This design was run with a modified .lib file in place of the original IHP SG13G2 PDK's. Gate delays, capacitances and power were changed (see the excerpt below), so these are not the results of the original IHP SG13G2. The PDK's .lef, .gds and wire RC files are unchanged.

`config.mk`:
```
export PLATFORM = ihp-sg13g2
export DESIGN_NAME = ddr_frac_clock_divider_flat
export DESIGN_NICKNAME = d
export VERILOG_FILES = /design/src/rtl/ddr_frac_clock_divider_if.sv /design/src/rtl/ddr_frac_clock_divider.sv /design/src/flat_wrapper.sv
export SDC_FILE = /design/constraint.sdc
export NUM_CORES = 1
export LEC_CHECK = 0
export ABC_AREA = 1
export BUFFER_PORTS_ARGS = -buffer_cell sg13g2_buf_4
export CAP_MARGIN = 20
export CORE_UTILIZATION = 30
export DETAILED_ROUTE_END_ITERATION = 10
export LIB_FILES = /design/modified/sg13g2_stdcell_typ_1p20V_25C.lib
export PLACE_DENSITY = 0.47
export SLEW_MARGIN = 20
export SYNTH_ARGS = -nofsm -noshare
export SYNTH_HDL_FRONTEND = slang
export SYNTH_SLANG_ARGS = --single-unit
```
`constraint.sdc`:
```
create_clock -name clock_in -period 2.2 [get_ports clock_in]
set_input_delay 0.11 -clock clock_in [delete_from_list [all_inputs] [get_ports clock_in]]
set_output_delay 0.11 -clock clock_in [all_outputs]
set_load 0.02 [all_outputs]
```
`src/rtl/ddr_frac_clock_divider_if.sv`:
```
// Control and DDR output bundle for ddr_frac_clock_divider.
// The master side configures and restarts the divider; the slave side is the divider itself.
interface ddr_frac_clock_divider_if #(
  parameter int W = 4
);
  logic         enable;
  logic [W-1:0] div_a;
  logic [W-1:0] div_b;
  logic         sel_b;
  logic [W:0]   phase;
  logic         resync;
  logic         dout_rise;
  logic         dout_fall;
  logic         period_start;
  logic [W-1:0] cur_div;
  logic         div_err;

  modport master (
    output enable, div_a, div_b, sel_b, phase, resync,
    input  dout_rise, dout_fall, period_start, cur_div, div_err
  );

  modport slave (
    input  enable, div_a, div_b, sel_b, phase, resync,
    output dout_rise, dout_fall, period_start, cur_div, div_err
  );
endinterface

```
`src/rtl/ddr_frac_clock_divider.sv`:
```
// Two-divisor clock divider producing rise/fall pairs for a DDR output register.
// Define CLKDIV_DDR_EN for half-cycle duty/phase; otherwise SDR (dout_fall == dout_rise, phase[0] ignored).
module ddr_frac_clock_divider #(
  parameter int W = 4
) (
  input logic                    clock_in,
  input logic                    reset,
  ddr_frac_clock_divider_if.slave bus
);
  localparam int CW = W + 2;

  logic [W:0]    h_q, h_d;
  logic [W-1:0]  div_q, div_d;
  logic [W-1:0]  cur_div_q, cur_div_d;
  logic          rise_q, rise_d;
  logic          fall_q, fall_d;
  logic          ps_q, ps_d;
  logic          err_q, err_d;

  logic [W-1:0]  dn_raw, dn;
  logic          dn_bad, ph_bad;
  logic [CW-1:0] ph_eff, two_dn, h_ext, d_ext, two_d, s;
  logic [W:0]    h_load;
`ifdef CLKDIV_DDR_EN
  logic [CW-1:0] h1, h1_mod;
`endif

  always_comb begin
    dn_raw = bus.sel_b ? bus.div_b : bus.div_a;
    dn_bad = dn_raw < W'(2);
    dn     = dn_bad ? W'(2) : dn_raw;
    ph_eff = CW'(bus.phase);
`ifndef CLKDIV_DDR_EN
    ph_eff[0] = 1'b0;
`endif
    two_dn = CW'(dn) << 1;
    ph_bad = ph_eff >= two_dn;
    h_load = ph_bad ? '0 : ph_eff[W:0];

    h_ext = CW'(h_q);
    d_ext = CW'(div_q);
    two_d = d_ext << 1;
    s     = h_ext + CW'(2);
`ifdef CLKDIV_DDR_EN
    // Second half of the master cycle is the next half-cycle index, modulo the period.
    h1     = h_ext + CW'(1);
    h1_mod = (h1 >= two_d) ? h1 - two_d : h1;
`endif

    h_d       = h_q;
    div_d     = div_q;
    cur_div_d = cur_div_q;
    rise_d    = rise_q;
    fall_d    = fall_q;
    ps_d      = 1'b0;
    err_d     = err_q;

    if (!reset || bus.resync) begin
      h_d       = h_load;
      div_d     = dn;
      cur_div_d = dn;
      rise_d    = 1'b0;
      fall_d    = 1'b0;
      err_d     = (reset ? err_q : 1'b0) | dn_bad | ph_bad;
    end else if (bus.enable) begin
      rise_d = h_ext >= d_ext;
`ifdef CLKDIV_DDR_EN
      fall_d = h1_mod >= d_ext;
`else
      fall_d = h_ext >= d_ext;
`endif
      ps_d      = h_ext < CW'(2);
      cur_div_d = div_q;
      // Divisor only changes at the wrap, so a period is never cut short.
      if (s >= two_d) begin
        h_d   = h_q + (W+1)'(2) - {div_q, 1'b0};
        div_d = dn;
        err_d = err_q | dn_bad;
      end else begin
        h_d = h_q + (W+1)'(2);
      end
    end
  end

  always_ff @(posedge clock_in) begin
    h_q       <= h_d;
    div_q     <= div_d;
    cur_div_q <= cur_div_d;
    rise_q    <= rise_d;
    fall_q    <= fall_d;
    ps_q      <= ps_d;
    err_q     <= err_d;
  end

  assign bus.dout_rise    = rise_q;
  assign bus.dout_fall    = fall_q;
  assign bus.period_start = ps_q;
  assign bus.cur_div      = cur_div_q;
  assign bus.div_err      = err_q;
endmodule
```
`src/flat_wrapper.sv`:
```
// flat-port wrapper written by rule: the top's interface ports become plain ports
module ddr_frac_clock_divider_flat 
#(
  parameter int W = 4
)
  (clock_in, reset, bus_enable, bus_div_a, bus_div_b, bus_sel_b, bus_phase, bus_resync, bus_dout_rise, bus_dout_fall, bus_period_start, bus_cur_div, bus_div_err);
  ddr_frac_clock_divider_if #(.W(W)) bus_i ();
  input logic clock_in;
  input logic reset;
  input wire logic [$bits(bus_i.enable)-1:0] bus_enable;
  input wire logic [$bits(bus_i.div_a)-1:0] bus_div_a;
  input wire logic [$bits(bus_i.div_b)-1:0] bus_div_b;
  input wire logic [$bits(bus_i.sel_b)-1:0] bus_sel_b;
  input wire logic [$bits(bus_i.phase)-1:0] bus_phase;
  input wire logic [$bits(bus_i.resync)-1:0] bus_resync;
  output wire logic [$bits(bus_i.dout_rise)-1:0] bus_dout_rise;
  output wire logic [$bits(bus_i.dout_fall)-1:0] bus_dout_fall;
  output wire logic [$bits(bus_i.period_start)-1:0] bus_period_start;
  output wire logic [$bits(bus_i.cur_div)-1:0] bus_cur_div;
  output wire logic [$bits(bus_i.div_err)-1:0] bus_div_err;
  assign bus_i.enable = bus_enable;
  assign bus_i.div_a = bus_div_a;
  assign bus_i.div_b = bus_div_b;
  assign bus_i.sel_b = bus_sel_b;
  assign bus_i.phase = bus_phase;
  assign bus_i.resync = bus_resync;
  assign bus_dout_rise = bus_i.dout_rise;
  assign bus_dout_fall = bus_i.dout_fall;
  assign bus_period_start = bus_i.period_start;
  assign bus_cur_div = bus_i.cur_div;
  assign bus_div_err = bus_i.div_err;
  ddr_frac_clock_divider #(.W(W)) u_core (.clock_in(clock_in), .reset(reset), .bus(bus_i));
endmodule
```
`ihp-sg13g2_excerpts/config.mk`:
```
# Some lines of ihp-sg13g2/config.mk
# A value set with ?= is a default, which the design's own settings replace.
export DONT_USE_CELLS += \
sg13g2_lgcp_1 \
sg13g2_sighold \
sg13g2_slgcp_1 \
sg13g2_dfrbp_2
export CORE_MARGIN ?= 17.5
export PLACE_DENSITY ?= 0.65
export MIN_ROUTING_LAYER    ?= Metal2
export MAX_ROUTING_LAYER    ?= Metal5
```
`ihp-sg13g2_excerpts/tech.lef`:
```
# Some lines of ihp-sg13g2/lef/sg13g2_tech.lef
LAYER Metal1
  TYPE ROUTING ;
  DIRECTION HORIZONTAL ;
  PITCH 0.42 ;
  WIDTH 0.16 ;
END Metal1
LAYER Metal2
  TYPE ROUTING ;
  DIRECTION VERTICAL ;
  PITCH 0.48 ;
  WIDTH 0.20 ;
END Metal2
LAYER Metal3
  TYPE ROUTING ;
  DIRECTION HORIZONTAL ;
  PITCH 0.42 ;
  WIDTH 0.20 ;
END Metal3
LAYER Metal4
  TYPE ROUTING ;
  DIRECTION VERTICAL ;
  PITCH 0.48 ;
  WIDTH 0.20 ;
END Metal4
LAYER Metal5
  TYPE ROUTING ;
  DIRECTION HORIZONTAL ;
  PITCH 0.42 ;
  WIDTH 0.20 ;
END Metal5
# Some lines of ihp-sg13g2/lef/sg13g2_stdcell.lef
SITE CoreSite
  CLASS CORE ;
  SIZE 0.48 BY 3.78 ;
END CoreSite
```
`ihp-sg13g2_excerpts/setRC.tcl`:
```
# Some lines of ihp-sg13g2/setRC.tcl
# kohm/um and pF/um, for estimates until the routed wires are extracted.
set_layer_rc -layer Metal2 -resistance 2.53519E-03 -capacitance 1.69121E-04
set_layer_rc -layer Metal3 -resistance 1.54329E-03 -capacitance 1.82832E-04
set_layer_rc -layer Metal4 -resistance 6.31424E-04 -capacitance 1.66454E-04
set_layer_rc -layer Metal5 -resistance 6.84051E-04 -capacitance 8.57431E-05
set_wire_rc -signal -resistance 2.07259E-03 -capacitance 1.73072E-04
set_wire_rc -clock -resistance 2.48603E-03 -capacitance 1.44812E-04
```
`ihp-sg13g2_excerpts/modified/cells.lib`:
```
/* modified .lib (not the original values) */
/* Excerpt of the modified library that the flow read. It holds, for a selection of cell families,
   the type with the most total area after synthesis (run 1). It also covers part of the worst setup
   path after layout (run 1). Some of that path's arcs have their delay table, with only the index
   points near the path's slews and loads. Of an arc's conditions, only those that set its delay on
   the path are kept. Further tables are examples, with their first few index points only. Other
   cells, attributes and tables are omitted. */
/* /design/modified/sg13g2_stdcell_typ_1p20V_25C.lib (modified) */
library (sg13g2_stdcell_typ_1p20V_25C) {
  delay_model : table_lookup;
  capacitive_load_unit (1,pf);
  leakage_power_unit : "1pW";
  time_unit : "1ns";
  voltage_unit : "1V";
  input_threshold_pct_fall : 50;
  input_threshold_pct_rise : 50;
  nom_voltage : 1.2;
  output_threshold_pct_fall : 50;
  output_threshold_pct_rise : 50;
  slew_lower_threshold_pct_fall : 20;
  slew_lower_threshold_pct_rise : 20;
  slew_upper_threshold_pct_fall : 80;
  slew_upper_threshold_pct_rise : 80;
  power_lut_template (POWER_7x7ds1) {
    variable_1 : input_transition_time;
    variable_2 : total_output_net_capacitance;
  }
  lu_table_template (TIMING_DELAY_7x7ds1) {
    variable_1 : input_net_transition;
    variable_2 : total_output_net_capacitance;
  }
  power_lut_template (passive_POWER_7x1ds1) {
    variable_1 : input_transition_time;
  }
  cell (sg13g2_a21oi_1) {
    area : 9.072;
    cell_leakage_power : 89.2921;
    pin (Y) {
      direction : "output";
      function : "!((A1*A2)+B1)";
    }
    pin (A1) {
      direction : "input";
      capacitance : 0.00382768;
    }
    pin (A2) {
      direction : "input";
      capacitance : 0.00387285;
    }
    pin (B1) {
      direction : "input";
      capacitance : 0.00365543;
    }
  }
  cell (sg13g2_a21oi_2) {
    area : 14.5152;
    pin (Y) {
      direction : "output";
      function : "!((A1*A2)+B1)";
      timing () {
        related_pin : "A1";
        timing_sense : negative_unate;
        timing_type : combinational;
        cell_rise (TIMING_DELAY_7x7ds1) {
          index_1 ("0.0186, 0.0966");
          index_2 ("0.001, 0.0468, 0.078");
          values ( \
            "0.0418354, 0.17495, 0.263622", \
            "0.0659519, 0.206675, 0.295798" \
          );
        }
      }
    }
    pin (A1) {
      direction : "input";
      capacitance : 0.00738256;
    }
    pin (A2) {
      direction : "input";
      capacitance : 0.00772196;
    }
    pin (B1) {
      direction : "input";
      capacitance : 0.00716294;
    }
  }
  cell (sg13g2_buf_1) {
    area : 7.2576;
    pin (X) {
      direction : "output";
      function : "A";
      timing () {
        related_pin : "A";
        timing_sense : positive_unate;
        timing_type : combinational;
        cell_rise (TIMING_DELAY_7x7ds1) {
          index_1 ("0.0186, 0.0966");
          index_2 ("0.001, 0.0234, 0.039");
          values ( \
            "0.0506949, 0.117621, 0.162069", \
            "0.0846338, 0.152213, 0.196733" \
          );
        }
      }
    }
    pin (A) {
      direction : "input";
      capacitance : 0.00291977;
    }
  }
  cell (sg13g2_buf_2) {
    area : 9.072;
    cell_leakage_power : 112.558;
    pin (X) {
      direction : "output";
      function : "A";
    }
    pin (A) {
      direction : "input";
      capacitance : 0.00337885;
    }
  }
  cell (sg13g2_dfrbpq_1) {
    area : 48.9888;
    cell_leakage_power : 290.994;
    pin (Q) {
      direction : "output";
      function : "IQ";
      timing () {
        related_pin : "CLK";
        timing_sense : non_unate;
        timing_type : rising_edge;
        cell_rise (TIMING_DELAY_7x7ds1) {
          index_1 ("0.0186, 0.0966");
          index_2 ("0.001, 0.0234, 0.039");
          values ( \
            "0.168817, 0.23928, 0.286062", \
            "0.209394, 0.280478, 0.327385" \
          );
        }
      }
    }
    pin (CLK) {
      direction : "input";
      capacitance : 0.00288047;
      internal_power () {
        rise_power (passive_POWER_7x1ds1) {
          index_1 ("0.0186, 0.0966, 0.174");
          values ( \
            "0.00850604, 0.00820859, 0.00822891" \
          );
        }
      }
    }
    pin (D) {
      direction : "input";
      capacitance : 0.0014764;
    }
    pin (RESET_B) {
      direction : "input";
      capacitance : 0.00529013;
    }
    ff (IQ,IQN) {
      clear : "RESET_B'";
      clocked_on : "CLK";
      next_state : "D";
    }
  }
  cell (sg13g2_inv_1) {
    area : 5.4432;
    cell_leakage_power : 71.1936;
    pin (Y) {
      direction : "output";
      function : "!(A)";
      timing () {
        related_pin : "A";
        timing_sense : negative_unate;
        timing_type : combinational;
        cell_rise (TIMING_DELAY_7x7ds1) {
          index_1 ("0.0186, 0.0966, 0.174");
          index_2 ("0.001, 0.0234");
          values ( \
            "0.0296132, 0.122252", \
            "0.0573601, 0.183426", \
            "0.0712214, 0.231883" \
          );
        }
      }
    }
    pin (A) {
      direction : "input";
      capacitance : 0.0026954;
    }
  }
  cell (sg13g2_nand2_1) {
    area : 7.2576;
    cell_leakage_power : 48.7474;
    pin (Y) {
      direction : "output";
      function : "!(A*B)";
      internal_power () {
        related_pin : "B";
        rise_power (POWER_7x7ds1) {
          index_1 ("0.0186, 0.0966");
          index_2 ("0.001, 0.0234, 0.039");
          values ( \
            "0.00180306, 0.00193944, 0.00191662", \
            "0.00166205, 0.00181361, 0.00181841" \
          );
        }
      }
    }
    pin (A) {
      direction : "input";
      capacitance : 0.00279935;
    }
    pin (B) {
      direction : "input";
      capacitance : 0.00288878;
    }
  }
  cell (sg13g2_nand2_2) {
    area : 10.8864;
    pin (Y) {
      direction : "output";
      function : "!(A*B)";
      timing () {
        related_pin : "B";
        timing_sense : negative_unate;
        timing_type : combinational;
        cell_fall (TIMING_DELAY_7x7ds1) {
          index_1 ("0.0186, 0.0966, 0.174, 0.3294");
          index_2 ("0.001, 0.0468");
          values ( \
            "0.0352168, 0.139844", \
            "0.0602233, 0.178661", \
            "0.0742626, 0.211788", \
            "0.0918096, 0.266176" \
          );
        }
      }
    }
    pin (A) {
      direction : "input";
      capacitance : 0.00542387;
    }
    pin (B) {
      direction : "input";
      capacitance : 0.00554174;
    }
  }
  cell (sg13g2_nor2_1) {
    area : 7.2576;
    cell_leakage_power : 87.0697;
    pin (Y) {
      direction : "output";
      function : "!(A+B)";
      internal_power () {
        related_pin : "B";
        rise_power (POWER_7x7ds1) {
          index_1 ("0.0186, 0.0966, 0.174");
          index_2 ("0.001, 0.0234");
          values ( \
            "0.00242614, 0.00287993", \
            "0.00233554, 0.00260482", \
            "0.0025029, 0.0025808" \
          );
        }
      }
    }
    pin (A) {
      direction : "input";
      capacitance : 0.00301027;
    }
    pin (B) {
      direction : "input";
      capacitance : 0.00288987;
    }
  }
  cell (sg13g2_nor2_2) {
    area : 10.8864;
    pin (Y) {
      direction : "output";
      function : "!(A+B)";
      timing () {
        related_pin : "B";
        timing_sense : negative_unate;
        timing_type : combinational;
        cell_rise (TIMING_DELAY_7x7ds1) {
          index_1 ("0.0186, 0.0966");
          index_2 ("0.001, 0.0234, 0.039");
          values ( \
            "0.0291972, 0.0933582, 0.136276", \
            "0.0484898, 0.125247, 0.169129" \
          );
        }
      }
    }
    pin (A) {
      direction : "input";
      capacitance : 0.00574529;
    }
    pin (B) {
      direction : "input";
      capacitance : 0.00554828;
    }
  }
  cell (sg13g2_o21ai_1) {
    area : 9.072;
    cell_leakage_power : 72.1848;
    pin (Y) {
      direction : "output";
      function : "!((A1+A2)*B1)";
      timing () {
        related_pin : "B1";
        timing_sense : negative_unate;
        timing_type : combinational;
        when : "(!A1 * A2)";
        cell_rise (TIMING_DELAY_7x7ds1) {
          index_1 ("0.0186, 0.0966");
          index_2 ("0.001, 0.0234, 0.039");
          values ( \
            "0.0272598, 0.108018, 0.162397", \
            "0.0519917, 0.153146, 0.208708" \
          );
        }
      }
    }
    pin (A1) {
      direction : "input";
      capacitance : 0.00485503;
    }
    pin (A2) {
      direction : "input";
      capacitance : 0.00481046;
    }
    pin (B1) {
      direction : "input";
      capacitance : 0.00462187;
    }
  }
  cell (sg13g2_tiehi) {
    area : 7.2576;
    cell_leakage_power : 63.8727;
    pin (L_HI) {
      direction : "output";
      function : "1";
    }
  }
  cell (sg13g2_xnor2_1) {
    area : 14.5152;
    cell_leakage_power : 124.651;
    pin (Y) {
      direction : "output";
      function : "!(A^B)";
      timing () {
        related_pin : "B";
        timing_sense : positive_unate;
        timing_type : combinational;
        when : "A";
        cell_fall (TIMING_DELAY_7x7ds1) {
          index_1 ("0.0186, 0.0966");
          index_2 ("0.001, 0.0234");
          values ( \
            "0.0618683, 0.140343", \
            "0.0894039, 0.169954" \
          );
        }
      }
    }
    pin (A) {
      direction : "input";
      capacitance : 0.0069148;
    }
    pin (B) {
      direction : "input";
      capacitance : 0.00625862;
    }
  }
}
```
The following results are with the modified .lib, not the original.
# ---- After elaboration in Yosys (flattened, before gate mapping)
# Cells that the tools add are included.
dict set report totals {
  register_bits 16
  input_bits 18
  output_inout_bits 8
  word_cells 39
}
dict set report op_classes {
  add_sub_neg 3
  magnitude_cmp 5
  n_mux 15
  n_bitwise 4
  n_reduce_logical 6
}
# cell n
set op_table {}
lappend op_table {{$mux 4} 7}
lappend op_table {{$mux 5} 4}
lappend op_table {{$add 5x2->6 const B} 1}
lappend op_table {{$ge 6x5->1} 1}
lappend op_table {{$add 5x2->5 const B} 1}
lappend op_table {{$ge 5x4->1} 1}
lappend op_table {{$ge 5x5->1} 1}
lappend op_table {{$lt 5x2->1 const B} 1}
lappend op_table {{$sub 5x5->5} 1}
lappend op_table {{$lt 4x2->1 const B} 1}
lappend op_table {{$mux 1} 4}
lappend op_table {{$reduce_bool 2->1} 2}
lappend op_table {{$or 1x1->1} 3}
lappend op_table {{$reduce_and 2->1} 1}
lappend op_table {{$reduce_or 2->1} 1}
lappend op_table {{$logic_not 1->1} 1}
lappend op_table {{$logic_or 1x1->1} 1}
lappend op_table {{$not 1->1} 1}

# ---- Longest topological paths before layout
# Gate-level depths: netlist (run 1).
dict set report logic_depth {
  depth_word 6
  ltp_mapped 14
  mapped_depth_nobuf 14
}

# ---- Least setup slack after synthesis (run 1)
# Ideal clock, no wire load.
dict set report synth_timing {
  kind {reg-to-reg}
  from {register u_core.h_q[3]}
  to {register u_core.div_q[0]}
  setup_time_ns 0.142
  arrival_time_ns 1.068
  t_required_ns 2.058
  path_slack_ns 0.990
  path_stages_with_launch 11
  n_path_buf 0
  period_less_slack_ns 1.210
  cell_sequence {dfrbpq_1 -> inv_8 -> xnor2_1 -> xnor2_1 -> nor2_1 -> nor2_2 -> nor2_2 -> nor2_2 -> a21oi_2 -> nand2_1 -> o21ai_1}
}
dict set report synth_via {
  elab_chain_len 4
}
# item line_no
set synth_lines {}
lappend synth_lines {{start: declaration} ddr_frac_clock_divider.sv:12} ;# logic [W:0] h_q, h_d;
lappend synth_lines {{start signal: assignment} ddr_frac_clock_divider.sv:86} ;# h_q <= h_d;
lappend synth_lines {{$add 5x2->6} ddr_frac_clock_divider.sv:43} ;# s = h_ext + CW'(2);
lappend synth_lines {{$ge 6x5->1} ddr_frac_clock_divider.sv:75} ;# if (s >= two_d) begin
lappend synth_lines {{$reduce_bool 2->1 (no line)} -}
lappend synth_lines {{$reduce_and 2->1 (no line)} -}
lappend synth_lines {{end signal: assignment} ddr_frac_clock_divider.sv:87} ;# div_q <= div_d;
lappend synth_lines {{end: declaration} ddr_frac_clock_divider.sv:13} ;# logic [W-1:0] div_q, div_d;
# No other way between the ends.
# A chain may end at the register's enable or synchronous reset.

# ---- Worst setup path in the final report (run 1)
dict set report layout_timing {
  from {register u_core.h_q[1]}
  to {register u_core.div_q[3]}
}
# The elaborated chain is that of the path after synthesis.

# ---- Cells and area after synthesis (run 1), for the excerpt's cell types
# cell n area_um2
set synth_cell_usage {}
lappend synth_cell_usage {dfrbpq_1 15 734.8}
lappend synth_cell_usage {nor2_1 35 254.0}
lappend synth_cell_usage {nand2_1 31 225.0}
lappend synth_cell_usage {inv_1 17 92.5}
lappend synth_cell_usage {a21oi_1 8 72.6}
lappend synth_cell_usage {xnor2_1 4 58.1}
lappend synth_cell_usage {nor2_2 5 54.4}
lappend synth_cell_usage {o21ai_1 5 45.4}
lappend synth_cell_usage {a21oi_2 2 29.0}
lappend synth_cell_usage {nand2_2 1 10.9}
lappend synth_cell_usage {buf_2 1 9.1}
lappend synth_cell_usage {buf_1 1 7.3}
lappend synth_cell_usage {tiehi 1 7.3}
lappend synth_cell_usage {{other types (12)} 35 362.7}
lappend synth_cell_usage {{all cells} 161 1963.0}

# ---- Cell delays on the worst setup path of the routed design (run 1)
# Loads are pin plus wire capacitance. Wire resistance can move a delay away from a plain table lookup.
dict set report layout_path_start {
  kind {reg-to-reg}
  launch_clk_at_ns 0.1986
}
# cell pins edges wire_delay_in_ns input_transition_ns fanout load_pF cell_delay_ns out_arrival_ns
set layout_arcs {}
lappend layout_arcs {dfrbpq_1 CLK->Q rise->rise 0.0000 0.0469 5 0.0299 0.2736 0.4722}
lappend layout_arcs {nand2_2 B->Y rise->fall 0.0004 0.1371 1 0.0070 0.0845 0.5571}
lappend layout_arcs {xnor2_1 B->Y fall->fall 0.0001 0.0533 3 0.0161 0.1274 0.6846}
lappend layout_arcs {xnor2_1 B->Y fall->fall 0.0002 0.0948 2 0.0124 0.1298 0.8145}
lappend layout_arcs {nor2_1 A->Y fall->rise 0.0001 0.0862 1 0.0068 0.0924 0.9070}
lappend layout_arcs {nor2_2 B->Y rise->fall 0.0001 0.0743 2 0.0102 0.0476 0.9547}
lappend layout_arcs {nor2_2 B->Y fall->rise 0.0001 0.0341 3 0.0137 0.0707 1.0255}
lappend layout_arcs {nor2_2 B->Y rise->fall 0.0001 0.0708 6 0.0329 0.0811 1.1067}
lappend layout_arcs {a21oi_2 A1->Y fall->rise 0.0004 0.0686 3 0.0135 0.0950 1.2020}
lappend layout_arcs {buf_1 A->X rise->rise 0.0001 0.0867 7 0.0367 0.1852 1.3872}
lappend layout_arcs {nand2_1 A->Y rise->fall 0.0010 0.1581 1 0.0057 0.0948 1.4831}
lappend layout_arcs {o21ai_1 B1->Y fall->rise 0.0000 0.0726 1 0.0021 0.0491 1.5322}
dict set report layout_path_end {
  arrival_time_ns 1.5322
  t_required_ns 2.2506
  path_slack_ns 0.7184
}

The following results are with the modified .lib, not the original.
==> results of run 1 <==
[worst min-delay path by stage]
stage                 start                      end  slack [ns]  depth (start not counted)
5_1_grt        bus_phase[4]  u_core.h_q[4]$_DFFE_PP_        0.10                          3
3_3_place_gp   bus_phase[4]  u_core.h_q[4]$_DFFE_PP_        0.31                          3
2_1_floorplan  bus_phase[4]  u_core.h_q[4]$_DFFE_PP_        0.22                          2
4_1_cts        bus_phase[4]  u_core.h_q[4]$_DFFE_PP_        0.10                          3
3_5_place_dp   bus_phase[4]  u_core.h_q[4]$_DFFE_PP_        0.32                          3
6_report       bus_phase[4]  u_core.h_q[4]$_DFFE_PP_        0.10                          3
[metal layers]
layer | vias to the layer above | GRT usage, %
Metal1 | 593 | -
Metal4 | 0 | 0
Metal3 | 8 | 7.49
Metal5 | - | 0
Metal2 | 438 | 10.3
[critical path: cells and delay by family (launching register included)]
family	cells	cell delay, ns
AND/OR/NAND/NOR	6	0.46
flip-flops	1	0.27
XOR/XNOR	2	0.26
buffers and inverters	1	0.19
AO/OA/AOI/OAI	2	0.14
[layout by cell type (no fill, tap or decap), types with 2 or more instances in the layout]
cell type	n
xnor2_1	4
a22oi_1	5
inv_1	17
a21oi_1	8
nor2_2	5
buf_4	29
nor2b_1	11
nor2_1	35
xor2_1	2
o21ai_1	5
tiehi	15
buf_1	3
nand2_1	31
dfrbpq_1	15
nor3_1	5
a21oi_2	2
nand3_1	5
[logic make-up (layout without fill, tap and decap cells)]
| group | Yosys count | after routing |
|---|---|---|
| and+or+nand+nor | 96 | 96 |
| buffers and inverters | 22 | 52 |
| AOI/OAI and AO/OA | 21 | 21 |
| DFF | 15 | 15 |
| xor gates and xnor gates | 6 | 6 |
| other | 1 | 15 |
[through the flow]
stage,power [mW],cell area [um^2]
final,0.836,2490
after global routing,0.896,2490
after CTS,0.842,2490
after detailed placement,0.663,2410
after global placement,0.660,2410
after floorplan,0.576,2060
[sequential cells by signal, indices dropped and copies added, names as in the netlist]
name,cells
u_core.h_q,4
u_core.div_q,4
u_core.bus.dout_rise,1
u_core.bus.div_err,1
u_core.bus.period_start,1
u_core.bus.cur_div,4
[area by class of cell]
class | instances | area, um^2 | share of cell area (%)
repair buffers | 26 | 363 | 14.6
tie cells | 15 | 109 | 4.37
inverters | 20 | 129 | 5.17
flip-flops and latches | 15 | 735 | 29.5
multi-input cells | 123 | 1080 | 43.2
clock buffers | 6 | 79.8 | 3.20
[power by group through the flow]
stage	logic [mW]	registers (mW)	clock network (mW)
floorplan	0.212	0.364	0
global placement	0.294	0.366	0
detailed placement	0.296	0.367	0
CTS	0.298	0.364	0.181
global route	0.335	0.369	0.192
finish	0.297	0.363	0.176
==> impl_metrics.json, run 1 <==
{
  "arrival_ns": 1.53,
  "setup_viol": 0,
  "final_hold_viol_count": 0,
  "syn-mean-instance-area_um2": 12.2,
  "synth_top_area_share_pct": 37.4,
  "clock_latency_ns": 0.20,
  "p_seq_share_pct": 43.4,
  "reg2reg_from": "u_core.h_q[1]$_DFFE_PP_",
  "drive_gt1_share_pct": 20.5,
  "fp-row-count": 21,
  "tns_ns": 0,
  "finalWeightedCongestion": 0.528,
  "die_x_um": 116,
  "syn_area_um2": 1960,
  "ys_seq_elements": 15,
  "synth_ff_type": "dfrbpq_1",
  "cp_common_cell": "nor2_2",
  "pre_cts_slack_ns": 0.754,
  "slowest_delay_ns": 0.27,
  "cp-endpoint": "u_core.div_q[3]$_DFFE_PP_",
  "synth_comb_area_leader": "simple AND/OR/NAND/NOR gates",
  "h-tree-depth": 2,
  "drc_errors": 0,
  "setup_ws_ns": 0.718,
  "cts_tree": "built",
  "cts_made_buffers": 5,
  "yosys-top-cells-count": "nor2_1 (35), nand2_1 (31), inv_1 (17), dfrbpq_1 (15), nor2b_1 (11)",
  "fmax_ghz": 0.675,
  "end_kind": "flop",
  "top_layer": "Metal4",
  "ys_seq_area_share_pct": 37.4,
  "crit_type": "flop to flop",
  "synth_mux_area_share_pct": 0,
  "vias": 1039,
  "p_switching_mw": 0.289,
  "post_drt_wl_per_cell_um": 19.7,
  "hp-class": "input port to flop",
  "io_pins": 26,
  "drv_cap": 0,
  "cp-start-kind": "flop",
  "hpwl_mm": 3.26,
  "cp_max_fo": 7,
  "powerDensity_nw_per_um2": 335,
  "critPathRequiredTime_ns": 2.25,
  "first_pass_iters": 4,
  "wl_metal4_um": 39,
  "ant_nets": 0,
  "syn_inst": 161,
  "path_clk_slew_ns": 0.05,
  "synthSimpleGateAreaFrac_pct": 39.5,
  "post-route-util_pct": 39.2,
  "grt_pass1_vias": 1067,
  "clk_path_buf_depth": 2,
  "r2r_cells": 11,
  "initial_core_util_pct": 30.9,
  "instances_no_fill": 205,
  "synth_cell_types": 25,
  "rsz0062_at_grt": "no",
  "yosys_warnings": 1,
  "cp_slowest_cell": "dfrbpq_1",
  "slew_headroom_pct": 90.2,
  "cts_num_sinks": 15,
  "cts-root-buf": "buf_4",
  "peakVddDrop_v": 0.00458,
  "core_um2": 6360,
  "power_frac_comb_pct": 35.5,
  "drv_fanout": 0,
  "synth-xor-area-share_pct": 4.44,
  "drt_wl_total_mm": 4.04,
  "nNetsFinal": 224,
  "grt_use_total_pct": 4.35,
  "hold_buffers": 0,
  "wl_metal2_mm": 2.13,
  "grt_max_degree": 9,
  "grt_first_pass_wirelength_mm": 6.41,
  "nFillCells": 422,
  "slew_viol_final": 0,
  "sw_frac_of_total_pct": 34.6,
  "yosysTopAreaCell": "dfrbpq_1",
  "io_buffers": 24,
  "dpl.cell_count": 199,
  "period_minus_slack_ns": 1.48,
  "yosysMostFrequentCell": "nor2_1",
  "period_share_pct": 67.3,
  "synth_compound_area_share_pct": 10.9,
  "dr_wl_metal3_mm": 1.87,
  "cp_cell_sequence": "nand2_2 -> xnor2_1 -> xnor2_1 -> nor2_1 -> nor2_2 -> nor2_2 -> nor2_2 -> a21oi_2 -> buf_1 -> nand2_1 -> o21ai_1",
  "antenna_found_initial": 0,
  "cp-startpoint": "u_core.h_q[1]$_DFFE_PP_",
  "fin_skew_ns": 0.0109,
  "timing.hold.ws_ns": 0.100,
  "drt_iter0_drc": 74,
  "status": "completed",
  "p_int_mw": 0.546,
  "synth.area.top_cells": "dfrbpq_1 (37%), nor2_1 (13%), nand2_1 (11%)",
  "area_growth_pct": 26.9,
  "p_leak_nw": 264,
  "gr-total-overflow": 0,
  "dieArea_um2": 13400,
  "cts_resized": 0,
  "cts_setup_buffers": 0,
  "fp.dieH_um": 116,
  "reg2reg_to": "u_core.div_q[3]$_DFFE_PP_",
  "routed_via_density": 5.07,
  "tightest_slew_ns": 0.247,
  "tapCellCount": 0,
  "clockPowerShare_pct": 21.0,
  "n_antenna_cell": 0,
  "rrSetupSlack_ns": 0.72
}
(Power assumes the default switching activity.)
==> inputs of run 2 (changes only) <==
--- a/config.mk
+++ b/config.mk
@@ -5,13 +5,13 @@
 export SDC_FILE = /design/constraint.sdc
 export NUM_CORES = 1
 export LEC_CHECK = 0
-export ABC_AREA = 1
+export ABC_AREA = 0
 export BUFFER_PORTS_ARGS = -buffer_cell sg13g2_buf_4
 export CAP_MARGIN = 20
 export CORE_UTILIZATION = 30
 export DETAILED_ROUTE_END_ITERATION = 10
 export LIB_FILES = /design/modified/sg13g2_stdcell_typ_1p20V_25C.lib
-export PLACE_DENSITY = 0.47
+export PLACE_DENSITY = 0.48
 export SLEW_MARGIN = 20
 export SYNTH_ARGS = -nofsm -noshare
 export SYNTH_HDL_FRONTEND = slang
==> constraint.sdc (replaced) <==
create_clock -name clock_in -period 1.2 [get_ports clock_in]
set_input_delay 0.06 -clock clock_in [delete_from_list [all_inputs] [get_ports clock_in]]
set_output_delay 0.06 -clock clock_in [all_outputs]
set_load 0.02 [all_outputs]
The following results are with the modified .lib, not the original.
==> impl_metrics.json, run 2 <==
{
  "area_growth_pct": 42.6,
  "die_x_um": 120,
  "p_switching_mw": 0.502,
  "syn_area_um2": 2170,
  "dpl.cell_count": 244,
  "timing.hold.ws_ns": 0.0628,
  "p_int_mw": 0.985,
  "status": "finished, violations left",
  "period_share_pct": 128,
  "fp-row-count": 22,
  "slew_headroom_pct": 89.8,
  "setup_ws_ns": -0.330,
  "fmax_ghz": 0.654,
  "rsz0062_at_grt": "yes",
  "post_drt_wl_per_cell_um": 21.4,
  "synth_cell_types": 31,
  "crit_type": "flop to flop",
  "cts-root-buf": "buf_4",
  "peakVddDrop_v": 0.00439,
  "fp.dieH_um": 120,
  "slew_viol_final": 0,
  "grt_pass1_vias": 1451,
  "p_leak_nw": 265,
  "yosys-top-cells-count": "o21ai_1 (19), a21oi_1 (18), nor2_1 (18), dfrbpq_1 (15), nand2_1 (12)",
  "drc_errors": 0,
  "synth_top_area_share_pct": 33.9,
  "grt_max_degree": 9,
  "drive_gt1_share_pct": 20.4,
  "tightest_slew_ns": 0.256,
  "end_kind": "flop",
  "powerDensity_nw_per_um2": 480,
  "multiInputGateArea_um2": 1340,
  "initial_core_util_pct": 30.9,
  "setup_viol": 9,
  "ys_seq_elements": 15,
  "drt_wl_total_mm": 5.57,
  "n_antenna_cell": 0,
  "ant_nets": 0,
  "cp-start-kind": "flop",
  "drv_cap": 0,
  "vias": 1405,
  "path_clk_slew_ns": 0.04,
  "arrival_ns": 1.59,
  "sw_frac_of_total_pct": 33.7,
  "drt_iter0_drc": 85,
  "period_minus_slack_ns": 1.53,
  "clock_latency_ns": 0.20,
  "tapCellCount": 0,
  "violations": "setup timing",
  "synth_ff_type": "dfrbpq_1",
  "cts_made_buffers": 5,
  "wl_metal2_mm": 3.05,
  "nFillCells": 460,
  "ys_seq_area_share_pct": 33.9,
  "drv_fanout": 0,
  "io_pins": 26,
  "dieArea_um2": 14400,
  "grt_use_total_pct": 5.71,
  "first_pass_iters": 4,
  "syn-mean-instance-area_um2": 13.2,
  "mostFrequentLayoutCell": "buf_1",
  "clk_path_buf_depth": 2,
  "instances_no_fill": 260,
  "nNetsFinal": 277,
  "cts_num_sinks": 15,
  "gr-total-overflow": 0,
  "core_um2": 7030,
  "syn_inst": 164,
  "synth.area.top_cells": "dfrbpq_1 (34%), o21ai_1 (7.9%), a21oi_1 (7.5%)",
  "power.total_mw": 1.49,
  "hpwl_mm": 4.44,
  "critPathRequiredTime_ns": 1.26,
  "power_frac_comb_pct": 37.0,
  "seq_area_um2": 740,
  "yosysMostFrequentCell": "o21ai_1",
  "p_seq_share_pct": 40.8,
  "final_hold_viol_count": 0,
  "cts_tree": "built",
  "yosys_warnings": 1,
  "fin_skew_ns": 0.00384,
  "yosysTopAreaCell": "dfrbpq_1",
  "io_buffers": 24,
  "final_cell_mix": "buf_1 (49), buf_4 (29), o21ai_1 (19)",
  "antenna_found_initial": 0,
  "pre_cts_slack_ns": -0.422,
  "cp_max_fo": 4,
  "tns_ns": -2.76,
  "wl_metal4_um": 156,
  "routed_via_density": 5.40,
  "dr_wl_metal3_mm": 2.36,
  "grt_first_pass_wirelength_mm": 9.08,
  "hp-class": "input port to flop",
  "finalWeightedCongestion": 0.530,
  "h-tree-depth": 2,
  "clockPowerShare_pct": 22.3
}
==> run 2: worst paths after layout <==
| check | startpoint | end | slack (ns) | cells after the start |
|---|---|---|---|---|
| worst max-delay path | u_core.div_q[0]$_DFFE_PP_ | u_core.h_q[1]$_DFFE_PP_ | -0.33 | 9 |
| worst max register to register | u_core.div_q[0]$_DFFE_PP_ | u_core.h_q[1]$_DFFE_PP_ | -0.33 | 9 |
| worst min-delay path | bus_phase[4] | u_core.h_q[4]$_DFFE_PP_ | 0.06 | 3 |
| worst min register to register | u_core.h_q[4]$_DFFE_PP_ | u_core.bus.period_start$_SDFF_PP0_ | 0.34 | 1 |
==> run 2: what timing repair did <==
item / in CTS / in global routing
setup buffers: 5 / 3
gates resized for setup: 7 / 5
pin swaps: 10 / 3
setup endpoints to repair: 9 / 10
hold buffers: 0 / 0
==> run 2: worst max-delay path: stages, from the launching register on <==
cell and delay, ns:
dfrbpq_2 0.22, nand2b_2 0.14, a221oi_1 0.15, buf_2 0.14
a221oi_1 0.10, nor4_2 0.26, buf_1 0.14, a21oi_2 0.07
xnor2_1 0.10, o21ai_1 0.08
==> run 2: metrics by stage <==
stage | utilization (%) | cell area [um^2]
after detailed placement | 41.3 | 2900
final | 44.1 | 3100
after CTS | 43.6 | 3060
after global routing | 44.1 | 3100
after floorplan | - | 2270
after global placement | 41.3 | 2900
==> run 2: area by class of cell <==
cell class                 instances  area share, %
clock buffer                       6           2.58
clock inverter                     2          0.352
inverter                           7           1.29
multi-input combinational        134           43.2
sequential                        15           23.9
tie                               15           3.52
timing repair buffer              81           25.1
==> run 2: per-layer routing <==
layer   share of wire (%)  up-vias  GRT usage, %
Metal3                 42       23          8.33
Metal5                  0        -             0
Metal4                2.8        0         0.233
Metal1                  -      778             -
Metal2                 55      604          15.1
==> run 2: power by group through the flow <==
stage | Sequential (mW) | Combinational (mW) | Clock (mW)
2_1_floorplan | 0.616 | 0.279 | 0
3_3_place_gp | 0.608 | 0.497 | 0
3_5_place_dp | 0.609 | 0.504 | 0
4_1_cts | 0.605 | 0.533 | 0.337
5_1_grt | 0.612 | 0.607 | 0.365
6_report | 0.607 | 0.550 | 0.331
==> run 2: cell families after synthesis <==
family                    synth area share, %
other                                   0.334
DFF                                      33.9
muxes                                    3.43
xor gates and xnor gates                 2.01
buffers and inverters                    5.44
AOI/OAI and AO/OA                        24.5
and+or+nand+nor                          30.4
